[src/rtl/tcdm_rr_arbiter.sv]
`timescale 1ns/1ps
// tcdm_rr_arbiter
// Round-robin arbiter sharing one TCDM slave port among NR TCDM masters.
// A stalled request stays locked to its requester until granted. Each
// handshake pushes the winner id into a RESP_LAT-deep pipe, which steers
// the returning response. Sequencing problems (unexpected or missing
// response, locked requester dropping req) set the sticky err_o.
// Optional: define TCDM_RR_ARBITER_PERF_EN to add cnt_gnt_o / cnt_stall_o.
module tcdm_rr_arbiter #(
  parameter int unsigned NR       = 4,
  parameter int unsigned AW       = 32,
  parameter int unsigned DW       = 32,
  parameter int unsigned RESP_LAT = 1
) (
  input  logic                 clk_i,
  input  logic                 rst_ni,
  input  logic                 clear_i,
  input  logic [NR-1:0]        req_i,
  input  logic [NR*AW-1:0]     add_i,
  input  logic [NR-1:0]        wen_i,
  input  logic [NR*DW/8-1:0]   be_i,
  input  logic [NR*DW-1:0]     data_i,
  output logic [NR-1:0]        gnt_o,
  output logic [NR*DW-1:0]     r_data_o,
  output logic [NR-1:0]        r_valid_o,
  output logic                 mem_req_o,
  output logic [AW-1:0]        mem_add_o,
  output logic                 mem_wen_o,
  output logic [DW/8-1:0]      mem_be_o,
  output logic [DW-1:0]        mem_data_o,
  input  logic                 mem_gnt_i,
  input  logic [DW-1:0]        mem_r_data_i,
  input  logic                 mem_r_valid_i,
  output logic                 err_o
`ifdef TCDM_RR_ARBITER_PERF_EN
  ,
  output logic [NR*32-1:0]     cnt_gnt_o,
  output logic [31:0]          cnt_stall_o
`endif
);

  localparam int unsigned IW = $clog2(NR);
  localparam int unsigned BW = DW / 8;

  logic [IW-1:0] ptr_q;
  logic [IW-1:0] lock_idx_q;
  logic          lock_q;
  logic [IW-1:0] winner;
  logic [IW-1:0] ptr_nxt;
  logic          lock_drop;
  logic          any_req;
  logic          hs;
  logic          stall;

  logic          pipe_vld_q [RESP_LAT];
  logic [IW-1:0] pipe_id_q  [RESP_LAT];
  logic          out_vld;
  logic [IW-1:0] out_id;

  assign any_req = |req_i;
  assign hs      = any_req & mem_gnt_i;
  assign stall   = any_req & ~mem_gnt_i;
  assign ptr_nxt = (winner == IW'(NR - 1)) ? '0 : winner + IW'(1);
  assign out_vld = pipe_vld_q[RESP_LAT-1];
  assign out_id  = pipe_id_q[RESP_LAT-1];

  // Winner selection: honour a live lock, otherwise scan from ptr_q upwards.
  // A lock whose requester dropped req is ignored and normal scanning applies.
  always_comb begin
    logic          found;
    logic [IW-1:0] cand;
    int unsigned   idx;
    winner    = '0;
    found     = 1'b0;
    cand      = '0;
    idx       = 0;
    lock_drop = lock_q & ~req_i[lock_idx_q];
    if (lock_q && req_i[lock_idx_q]) begin
      winner = lock_idx_q;
    end else begin
      for (int unsigned k = 0; k < NR; k++) begin
        idx = 32'(ptr_q) + k;
        if (idx >= NR) idx = idx - NR;
        cand = IW'(idx);
        if (!found && req_i[cand]) begin
          winner = cand;
          found  = 1'b1;
        end
      end
    end
  end

  // Route the winner's request fields downstream and return its grant.
  always_comb begin
    gnt_o      = '0;
    mem_req_o  = any_req;
    mem_add_o  = '0;
    mem_wen_o  = 1'b0;
    mem_be_o   = '0;
    mem_data_o = '0;
    for (int unsigned i = 0; i < NR; i++) begin
      if (any_req && (winner == IW'(i))) begin
        gnt_o[i]   = mem_gnt_i;
        mem_add_o  = add_i[i*AW +: AW];
        mem_wen_o  = wen_i[i];
        mem_be_o   = be_i[i*BW +: BW];
        mem_data_o = data_i[i*DW +: DW];
      end
    end
  end

  // Round-robin pointer and stall lock.
  always_ff @(posedge clk_i or negedge rst_ni) begin
    if (!rst_ni) begin
      ptr_q      <= '0;
      lock_q     <= 1'b0;
      lock_idx_q <= '0;
    end else if (clear_i) begin
      ptr_q      <= '0;
      lock_q     <= 1'b0;
      lock_idx_q <= '0;
    end else if (hs) begin
      ptr_q  <= ptr_nxt;
      lock_q <= 1'b0;
    end else if (stall) begin
      lock_q     <= 1'b1;
      lock_idx_q <= winner;
    end else begin
      lock_q <= 1'b0;
    end
  end

  // Response id pipe: one stage per cycle of downstream latency.
  always_ff @(posedge clk_i or negedge rst_ni) begin
    if (!rst_ni) begin
      for (int unsigned s = 0; s < RESP_LAT; s++) begin
        pipe_vld_q[s] <= 1'b0;
        pipe_id_q[s]  <= '0;
      end
    end else if (clear_i) begin
      for (int unsigned s = 0; s < RESP_LAT; s++) begin
        pipe_vld_q[s] <= 1'b0;
        pipe_id_q[s]  <= '0;
      end
    end else begin
      pipe_vld_q[0] <= hs;
      pipe_id_q[0]  <= winner;
      for (int unsigned s = 1; s < RESP_LAT; s++) begin
        pipe_vld_q[s] <= pipe_vld_q[s-1];
        pipe_id_q[s]  <= pipe_id_q[s-1];
      end
    end
  end

  // Steer the response valid to the requester that issued the handshake.
  always_comb begin
    r_valid_o = '0;
    for (int unsigned i = 0; i < NR; i++) begin
      r_valid_o[i] = mem_r_valid_i & out_vld & (out_id == IW'(i));
    end
  end

  assign r_data_o = {NR{mem_r_data_i}};

  // Sticky sequencing error flag.
  always_ff @(posedge clk_i or negedge rst_ni) begin
    if (!rst_ni) begin
      err_o <= 1'b0;
    end else if (clear_i) begin
      err_o <= 1'b0;
    end else if (lock_drop || (mem_r_valid_i != out_vld)) begin
      err_o <= 1'b1;
    end
  end

`ifdef TCDM_RR_ARBITER_PERF_EN
  logic [31:0] cnt_gnt_q [NR];
  logic [31:0] cnt_stall_q;

  // Saturating handshake counters per requester and stall-cycle counter.
  always_ff @(posedge clk_i or negedge rst_ni) begin
    if (!rst_ni) begin
      for (int unsigned i = 0; i < NR; i++) cnt_gnt_q[i] <= '0;
      cnt_stall_q <= '0;
    end else if (clear_i) begin
      for (int unsigned i = 0; i < NR; i++) cnt_gnt_q[i] <= '0;
      cnt_stall_q <= '0;
    end else begin
      for (int unsigned i = 0; i < NR; i++) begin
        if (hs && (winner == IW'(i)) && (cnt_gnt_q[i] != '1)) begin
          cnt_gnt_q[i] <= cnt_gnt_q[i] + 32'd1;
        end
      end
      if (stall && (cnt_stall_q != '1)) begin
        cnt_stall_q <= cnt_stall_q + 32'd1;
      end
    end
  end

  // Flatten the counter array onto the output bus.
  always_comb begin
    cnt_gnt_o = '0;
    for (int unsigned i = 0; i < NR; i++) cnt_gnt_o[i*32 +: 32] = cnt_gnt_q[i];
  end

  assign cnt_stall_o = cnt_stall_q;
`endif

endmodule

[config.mk]
export PLATFORM = ihp-sg13g2
export DESIGN_NAME = tcdm_rr_arbiter
export DESIGN_NICKNAME = d
export VERILOG_FILES = /design/src/rtl/tcdm_rr_arbiter.sv
export SDC_FILE = /design/constraint.sdc
export NUM_CORES = 1
export LEC_CHECK = 0
export BUFFER_PORTS_ARGS = -buffer_cell sg13g2_buf_2
export CAP_MARGIN = 20
export CORE_AREA = 20 20 159 162
export CTS_BUF_LIST = sg13g2_buf_4 sg13g2_buf_8
export CTS_CLUSTER_DIAMETER = 40
export CTS_CLUSTER_SIZE = 6
export DETAILED_ROUTE_END_ITERATION = 10
export DIE_AREA = 0 0 179 182
export PLACE_DENSITY_LB_ADDON = 0.05
export SLEW_MARGIN = 20
export SYNTH_ARGS = -nofsm -noshare
export SYNTH_HDL_FRONTEND = slang
export SYNTH_SLANG_ARGS = --single-unit
export TNS_END_PERCENT = 20
[constraint.sdc]
create_clock -name clk_i -period 2 [get_ports clk_i]
set_input_delay 0.4 -clock clk_i [delete_from_list [all_inputs] [get_ports clk_i]]
set_output_delay 0.4 -clock clk_i [all_outputs]
set_load 0.005 [all_outputs]
# Word level (Yosys, flattened, before mapping)
# Cells that the tools add are included.
[classes]
addsub = 8
n_lt_le_gt_ge = 9
eq_ne = 8
mux = 62
bitwise_logic = 10
reduce_logical = 19
[ops]
columns = ["operator", "n"]
rows = [
  ["32-bit 2-to-1 mux", 8],
  ["2-bit 2-to-1 mux", 20],
  ["1-bit 2-to-1 mux", 25],
  ["4-bit 2-to-1 mux", 4],
  ["2-bit by 3-bit < comparator with 1-bit output, second input constant", 5],
  ["1-bit binary-select mux with 2-bit select", 5],
  ["3-bit >= comparator, second input constant", 3],
  ["1-bit AND", 8],
  ["2-bit equality test, second input constant", 4],
  ["1-bit logical AND", 8],
  ["2-bit by 1-bit subtractor with 2-bit output, second input constant", 4],
  ["2-bit by 2-bit adder with 3-bit output, second input constant", 2],
  ["2-bit nonzero test", 3],
  ["2-bit by 1-bit equality test with 1-bit output, second input constant", 2],
  ["2-bit zero test", 2],
  ["4-bit OR reduction", 1],
  ["2-bit by 1-bit adder with 3-bit output, second input constant", 1],
  ["2-bit by 3-bit >= comparator with 1-bit output, second input constant", 1],
  ["1-bit zero test", 3],
  ["2-bit by 1-bit adder with 2-bit output, second input constant", 1],
  ["2-bit != test, second input constant", 1],
  ["1-bit inverter", 2],
  ["2-bit AND reduction", 1],
  ["1-bit logical OR", 1],
  ["1-bit != test", 1],
]
[totals]
ff_bits = 9
input_bits = 317
output_inout_bits = 207
elab_cells = 122

# Longest topological paths before layout
# Gate-level depths: netlist of run 1.
[depth]
ltp_word = 26
ltp_mapped = 9

# Worst setup path before layout of run 1
# No wires, ideal clock.
[synth_timing]
path_kind = "input to output"
from = "input req_i[1]"
to = "output mem_add_o[13]"
arrival_ps = 1279
t_required_ps = 1600
slack_ps = 321
path_stages = 8
n_path_buf = 3
cell_sequence = "mux2_1 -> a22oi_1 -> nor2b_2 -> a21oi_2 -> buf_8 -> buf_16 -> buf_16 -> mux4_1"
[synth_between]
elab_chain_len = 22
elab_cells_between_ends = 41
classes_between = "eq/ne (3); mux (25); reduce/logical (13)"
[synth_rtl]
columns = ["element", "line_no", "source"]
rows = [
  ["from (decl)", "18", "input logic [NR-1:0] req_i,"],
  ["1-bit binary-select mux with 2-bit select", "85", "if (!found && req_i[cand]) begin"],
  ["1-bit 2-to-1 mux (not written as such)", "85", ""],
  ["1-bit 2-to-1 mux", "85", ""],
  ["1-bit 2-to-1 mux", "78", "if (lock_q && req_i[lock_idx_q]) begin"],
  ["1-bit zero test", "85", ""],
  ["1-bit logical AND", "85", ""],
  ["1-bit 2-to-1 mux", "85", ""],
  ["1-bit 2-to-1 mux", "78", ""],
  ["[... 4 more ...]", "-", ""],
  ["1-bit zero test", "85", ""],
  ["1-bit logical AND", "85", ""],
  ["2-bit 2-to-1 mux", "85", ""],
  ["2-bit 2-to-1 mux", "78", ""],
  ["2-bit zero test", "102", "if (any_req && (winner == IW'(i))) begin"],
  ["1-bit logical AND", "102", ""],
  ["32-bit 2-to-1 mux (3 in series)", "102", ""],
  ["32-bit 2-to-1 mux (*)", "102", ""],
  ["to (decl)", "27", "output logic [AW-1:0] mem_add_o,"],
]
# Every way passes the cells marked *; elsewhere a longest branch is shown, timed or not. The select of a mux whose other input is x is not followed.

# Final worst setup path of run 1
[layout_timing]
from = "input req_i[0]"
to = "output mem_add_o[6]"
# Same word-level chain as after synthesis.

==> results by group, run 1 <==
Outcome
  • Outcome: finished, final reports clean

STA
  • # setup viols final: 0
  • Fmax: 0.5104 GHz
  • Share of the cycle needed by the critical path after routing: 97.97%
  • Slew Limit Fails: 0
  • Fin crit period: 1959 ps
  • Pins over their fanout limit: 0
  • Measured slew at the worst slew-check pin: 223.6 ps
  • Slew headroom: 91.08%
  • Final Skew: 1.665 ps
  • Setup TNS: 0 ps
  • Fin Hold WS: 316.8 ps
  • Final Hold Vio Count: 0
  • Setup repair after global routing missed its margin: yes

Worst setup path
  • Worst Path Arrival: 1560 ps
  • CP Launch Point: req_i[0]
  • Worst R2R Start: lock_idx_q[1]$_DFFE_PN0P_
  • CP required: 1600 ps
  • R2r setup slk: 560 ps
  • CP Launch Type: input pin
  • Capturing point of the worst reg2reg path: ptr_q[1]$_DFFE_PN0P_
  • FF-to-FF path depth: 9
  • Critical Path End Type: primary output
  • Crit Path Class: in -> out
  • CP max FO: 8

Route
  • DR vias/cell: 5.601
  • Iteration-0 DRC Markers: 170
  • Routed len/inst: 42.10 um
  • Final WL: 26.61 mm
  • Pre-antenna DRT Iters: 4
  • Via Count: 3540
  • DRC viols: 0
  • Final ANT Viol Nets: 0

Clock tree
  • CTS Buffer Depth: 2
  • Hold_buf cts: 0
  • Num CTS Buffers: 3
  • Htree depth: 1
  • CTS sink count: 9
  • Root Buffer: buf_8
  • Clock network latency to the later pin of the worst-skew pair: 120 ps
  • CTS tree: done
  • Reg clk slew, reported paths: 20 ps

Global route
  • Largest net degree at the start of global routing: 9
  • Metal3 Use GR: 17.12%
  • Overflow after GRT: 0
  • Metal2 Use GR: 22.85%
  • Gr usage total: 10.21%
  • Metal4 GRT Util: 1.525%
  • Most Used Layer, Global Route: Metal2
  • First-pass GRT wire length: 35.35 mm
  • Number of global-route vias before repair: 3962
  • Initial antenna violation count: 0

Layout
  • Post-Layout Inst Area: 8383 um2
  • Diode count: 0
  • Area of the multi-input gates: 3821 um2
  • Non-Filler Instances: 632
  • Register Area: 440.9 um2
  • Syn-to-layout area delta: 46.76%
  • NumNets Final: 950
  • Share of cells above drive strength 1: 63.45%
  • Fillers: 1193

Synth
  • Syn Nets: 679
  • Yosys Warn Count: 1
  • Syn Area/Cell: 15.78 um2
  • Syn Inst Count: 362
  • Yosys cell types: 25
  • Yosys reg bits: 9
  • Seq/Total Area, Yosys: 7.719%
  • Post-synth design cell area: 5712 um2

Hold path
  • Worst hold endpoint: err_o$_DFFE_PN0P_
  • Hold Path Class: reg -> reg
  • Hold path depth: 2
  • HP Start: lock_q$_DFF_PN0_

Floorplanning
  • Ports: 524
  • Row Count: 36
  • Die area: 32580 um2
  • Core area: 18880 um2
  • Die height: 182 um
  • DIE WIDTH: 179 um
  • N_taps: 0
  • Initial core utilization: 30.26%

Job
  • Max Cap Violations: 0

Place
  • RePlAce Congestion: 0.6745
  • IO Port Bufs: 363
  • Post-DP Area: 8223 um2
  • Dpl hpwl: 24.31 mm
  • Placed cells: 623

Pwr
  • Static leakage: 722.6 nW
  • Power density cells: 190.5 nW/um2
  • Max VDD drop: 4.168 mV
state kept, by name, indices dropped and copies added, names as in the netlist:
register    cells
out_id          2
lock_idx_q      2
err_o           1
lock_q          1
out_vld         1
ptr_q           2
per-layer routing:
metal,wire (um),vias up
Metal5,3,-
Metal4,993,4
Metal2,13100,1620
Metal1,-,1789
Metal3,12510,127
cell type report:
cell class | instances | area share, %
Multi-Input combinational cell | 193 | 45.58
Sequential cell | 9 | 5.260
Clock inverter | 1 | 0.06494
Inverter | 6 | 0.4113
Clock buffer | 3 | 0.8442
Timing Repair Buffer | 420 | 47.84
cells in the mapped netlist (all sizes together):
| cell | n | share of area [%] |
|---|---|---|
| a22oi | 1 | 0.19 |
| mux2 | 4 | 1.3 |
| nor2 | 6 | 0.76 |
| nand2b | 2 | 0.32 |
| buf | 154 | 25 |
| dfrbpq | 9 | 7.7 |
| nand2 | 4 | 0.51 |
| nand3 | 1 | 0.16 |
| a21o | 1 | 0.22 |
| mux4 | 69 | 46 |
| inv | 6 | 0.60 |
| nor3 | 13 | 2.1 |
| or2 | 3 | 0.48 |
| nor2b | 4 | 0.70 |
| a21oi | 9 | 1.5 |
| and2 | 73 | 12 |
| nor4 | 3 | 0.76 |
cells by family (layout without fill, tap and decap cells):
logic type             after synthesis  in the layout  synth area share, %
buffers and inverters              160            430                25.70
AND/OR/NAND/NOR                    109            109                17.34
multiplexers                        73             73                47.30
AO/OA/AOI/OAI                       11             11                1.937
flip-flops                           9              9                7.719
worst max-delay path by stage:
stage	to	slack, ps	cells after the start
after CTS	mem_add_o[6]	10	10
after detailed placement	mem_add_o[27]	-50	9
after floorplan	mem_add_o[13]	320	8
after global routing	mem_be_o[0]	-30	10
after global placement	mem_add_o[19]	-10	9
final	mem_add_o[6]	40	10
placed cells by master, fill, tap and decap left out, drive strengths merged:
| cell | Yosys | final |
|---|---|---|
| a21oi | 9 | 9 |
| or2 | 3 | 3 |
| dfrbpq | 9 | 9 |
| nand2 | 4 | 4 |
| buf | 154 | 423 |
| mux4 | 69 | 69 |
| nor3 | 13 | 13 |
| a21o | 1 | 1 |
| nand2b | 2 | 2 |
| and2 | 73 | 73 |
| nor4 | 3 | 3 |
| mux2 | 4 | 4 |
| nand3 | 1 | 1 |
| a22oi | 1 | 1 |
| inv | 6 | 7 |
| nor2b | 4 | 4 |
| nor2 | 6 | 6 |
critical path, stage by stage:
cell and delay [ps]:
buf_2 80, inv_1 40, nor3_1 200, nor4_2 120, nor2_1 110, buf_4 140, buf_8 90, buf_4 130
mux4_1 150, buf_2 90
through the flow:
step | setup slack (ps) | util [%] | power, W
2_1_floorplan | 320.7 | - | 0.0009982
3_3_place_gp | -13.13 | 43.56 | 0.001426
3_5_place_dp | -52.83 | 43.56 | 0.001436
4_1_cts | 13.77 | 44.04 | 0.001600
5_1_grt | -27.58 | 44.41 | 0.001675
6_report | 40.57 | 44.41 | 0.001597
report_power, final:
| part | switching, W | total, W | internal (W) |
|---|---|---|---|
| combinational | 0.000407 | 0.00117 | 0.000763 |
| sequential | 0.00000852 | 0.000269 | 0.000260 |
| clock | 0.0000456 | 0.000158 | 0.000112 |
timing repair:
action                                 4_1_cts  5_1_grt
setup buffers                                0        5
pin swaps                                    0        3
endpoints found under the hold margin        0        0
setup endpoints to repair                   18       44
resized for setup                            3        4
Power figures use the tool's default switching activity.
==> inputs of run 2 (changes only) <==
--- a/config.mk
+++ b/config.mk
@@ -5,14 +5,14 @@
 export SDC_FILE = /design/constraint.sdc
 export NUM_CORES = 1
 export LEC_CHECK = 0
-export BUFFER_PORTS_ARGS = -buffer_cell sg13g2_buf_2
 export CAP_MARGIN = 20
-export CORE_AREA = 20 20 159 162
+export CORE_AREA = 20 20 160 163
 export CTS_BUF_LIST = sg13g2_buf_4 sg13g2_buf_8
 export CTS_CLUSTER_DIAMETER = 40
 export CTS_CLUSTER_SIZE = 6
 export DETAILED_ROUTE_END_ITERATION = 10
-export DIE_AREA = 0 0 179 182
+export DIE_AREA = 0 0 180 183
+export DONT_BUFFER_PORTS = 1
 export PLACE_DENSITY_LB_ADDON = 0.05
 export SLEW_MARGIN = 20
 export SYNTH_ARGS = -nofsm -noshare
==> results by group, run 2 (same netlist as run 1, synthesis figures left out) <==
Outcome
  • Outcome: finished, final reports clean

Place
  • Setup WS pre-CTS: -60.54 ps (-7.713 ps)
  • Dpl hpwl: 20.06 mm (-17%)
  • Placed cells: 254 (-59%)
  • IO Port Bufs: 0 (-100%)
  • RePlAce Congestion: 0.7202 (+6.8%)

Clock tree
  • CTS sink count: 9 (unchanged)
  • CTS tree: done
  • Reg clk slew, reported paths: 30 ps (about the same)
  • Root Buffer: buf_8
  • Htree depth: 1 (unchanged)
  • CTS Buffer Depth: 2 (unchanged)
  • Clock network latency to the later pin of the worst-skew pair: 120 ps (about the same)
  • Num CTS Buffers: 3 (unchanged)

Global route
  • Number of global-route vias before repair: 2587 (-35%)
  • Gr usage total: 8.202% (-2.0 points)
  • Overflow after GRT: 0 (unchanged)
  • Initial antenna violation count: 0 (unchanged)
  • First-pass GRT wire length: 28.42 mm (-20%)
  • Largest net degree at the start of global routing: 10 (+1)

STA
  • Slew headroom: 89.64% (-1.4 points)
  • Setup TNS: 0 ps (unchanged)
  • Setup repair after global routing missed its margin: yes
  • Measured slew at the worst slew-check pin: 259.7 ps (+36.07 ps)
  • Fmax: 0.5230 GHz (+2.5%)
  • Final Hold Vio Count: 0 (unchanged)
  • Slew Limit Fails: 0 (unchanged)
  • Fin Hold WS: 325.8 ps (+8.943 ps)
  • Fin crit period: 1912 ps (-47.21 ps)
  • # setup viols final: 0 (unchanged)
  • Share of the cycle needed by the critical path after routing: 95.61% (-2.4 points)
  • Final Skew: 0.07920 ps (-1.586 ps)
  • Pins over their fanout limit: 0 (unchanged)
  • Setup ws final: 87.79 ps (+47.21 ps)

Layout
  • Diode count: 0 (unchanged)
  • Syn-to-layout area delta: -8.100%
  • Register Area: 444.5 um2 (+0.82%)
  • NumNets Final: 584 (-39%)
  • Fillers: 1328 (+11%)
  • Commonest cells after routing, fill and taps aside: 73 x and2_1, 69 x mux4_1, 22 x buf_1
  • Area of the multi-input gates: 3832 um2 (+0.28%)
  • Most common cell after layout, fill and taps aside: and2_1
  • Share of cells above drive strength 1: 16.92% (-47 points)
  • Non-Filler Instances: 266 (-58%)

Hold path
  • Hold Path Class: reg -> reg

Floorplanning
  • Row Count: 37 (+2.8%)
  • Die area: 32940 um2 (+1.1%)
  • Core area: 19540 um2 (+3.5%)
  • DIE WIDTH: 180 um (+0.56%)
  • Ports: 524 (unchanged)
  • N_taps: 0 (unchanged)
  • Die height: 183 um (+0.55%)
  • Initial core utilization: 29.24% (-1.0 points)

Route
  • DRC viols: 0 (unchanged)
  • Final WL: 21.54 mm (-19%)
  • Final ANT Viol Nets: 0 (unchanged)
  • Pre-antenna DRT Iters: 4 (unchanged)
  • DR vias/cell: 8.519 (+52%)
  • Iteration-0 DRC Markers: 129 (-24%)
  • Routed len/inst: 80.99 um (+92%)
  • Via Count: 2266 (-36%)

Worst setup path
  • Slowest cell on crit path: mux4_1
  • Critical Path End Type: primary output
  • Cells along the critical path: mux2_1 -> buf_2 -> a22oi_1 -> buf_2 -> a21o_1 -> buf_8 -> buf_8 -> buf_4 -> mux4_1
  • Worst Path Arrival: 1510 ps (-50 ps)
  • Worst path max stage delay: 260 ps (+60 ps)
  • CP max FO: 7 (-1)
  • Bufs and invs on worst path: 5 (-1)
  • CP Launch Type: input pin
  • Critical path's top delay family: buffers and inverters
  • Crit Path Class: in -> out
  • CP required: 1600 ps (about the same)

Pwr
  • Static leakage: 928.6 nW (+29%)
  • Max VDD drop: 1.645 mV (-61%)
  • Total power: 0.001277 W (-20%)
  • Power density cells: 243.2 nW/um2 (+28%)

Job
  • Max Cap Violations: 0 (unchanged)
==> run 2: cell count changes in the layout (fill, tap and decap cells not counted), moves of 2 or more <==
cell      before  now
buf_2        370   10
buf_16         1    8
buf_1         28   22
buf_8         14    8
dfrbpq_1       9    7
dfrbpq_2       0    2
==> run 2: worst register-to-register path: cells and delay by family, from the launching register on <==
family          cells  stage delay [ps]
compound gates      2              250
flops               1              200
buf+inv             4              360
simple gates        3              410
mux                 1              180
==> run 2: worst paths after layout <==
| check | slack (ps) | endpoint | cells past startpoint | from |
|---|---|---|---|---|
| worst min-delay path | 330 | err_o$_DFFE_PN0P_ | 2 | lock_q$_DFF_PN0_ |
| max in group asynchronous | 1610 | lock_idx_q[0]$_DFFE_PN0P_ | 0 | rst_ni |
| worst min register to register | 330 | err_o$_DFFE_PN0P_ | 2 | lock_q$_DFF_PN0_ |
| min in group asynchronous | 370 | out_id[0]$_DFF_PN0_ | 0 | rst_ni |
| worst max register to register | 480 | ptr_q[1]$_DFFE_PN0P_ | 10 | lock_idx_q[1]$_DFFE_PN0P_ |
| worst max-delay path | 90 | mem_add_o[23] | 9 | req_i[0] |
==> run 2: layout make-up <==
type                    count  area share, %
clock buffers               3          1.348
flip-flops and latches      9          8.469
inverters                   6         0.6568
repair buffers             54          16.42
clock inverters             1         0.1037
multi-input cells         193          73.00
==> run 2: power by group <==
part,switching (W),internal [W],total [W]
logic,0.000310,0.000533,0.000843
registers,0.00000942,0.000261,0.000271
clock network,0.0000504,0.000112,0.000163
==> run 2: through the flow <==
stage,instance area [um2],util [%]
floorplan,5712,-
global placement,5006,25.62
detailed placement,5006,25.62
CTS,5104,26.13
global route,5249,26.87
finish,5249,26.87
==> run 2: per-layer routing <==
layer	wire (um)	GRT usage [%]	vias to the layer above
Metal1	-	-	1061
Metal2	10530	18.74	1112
Metal3	10430	13.86	93
Metal4	579	0.8845	0
Metal5	0	0	-
==> run 2: repair_timing <==
action,4_1_cts,5_1_grt
setup buffers,0,8
pin swaps,0,2
hold buffers,0,0
setup endpoints to repair,25,51
resized for setup,6,12
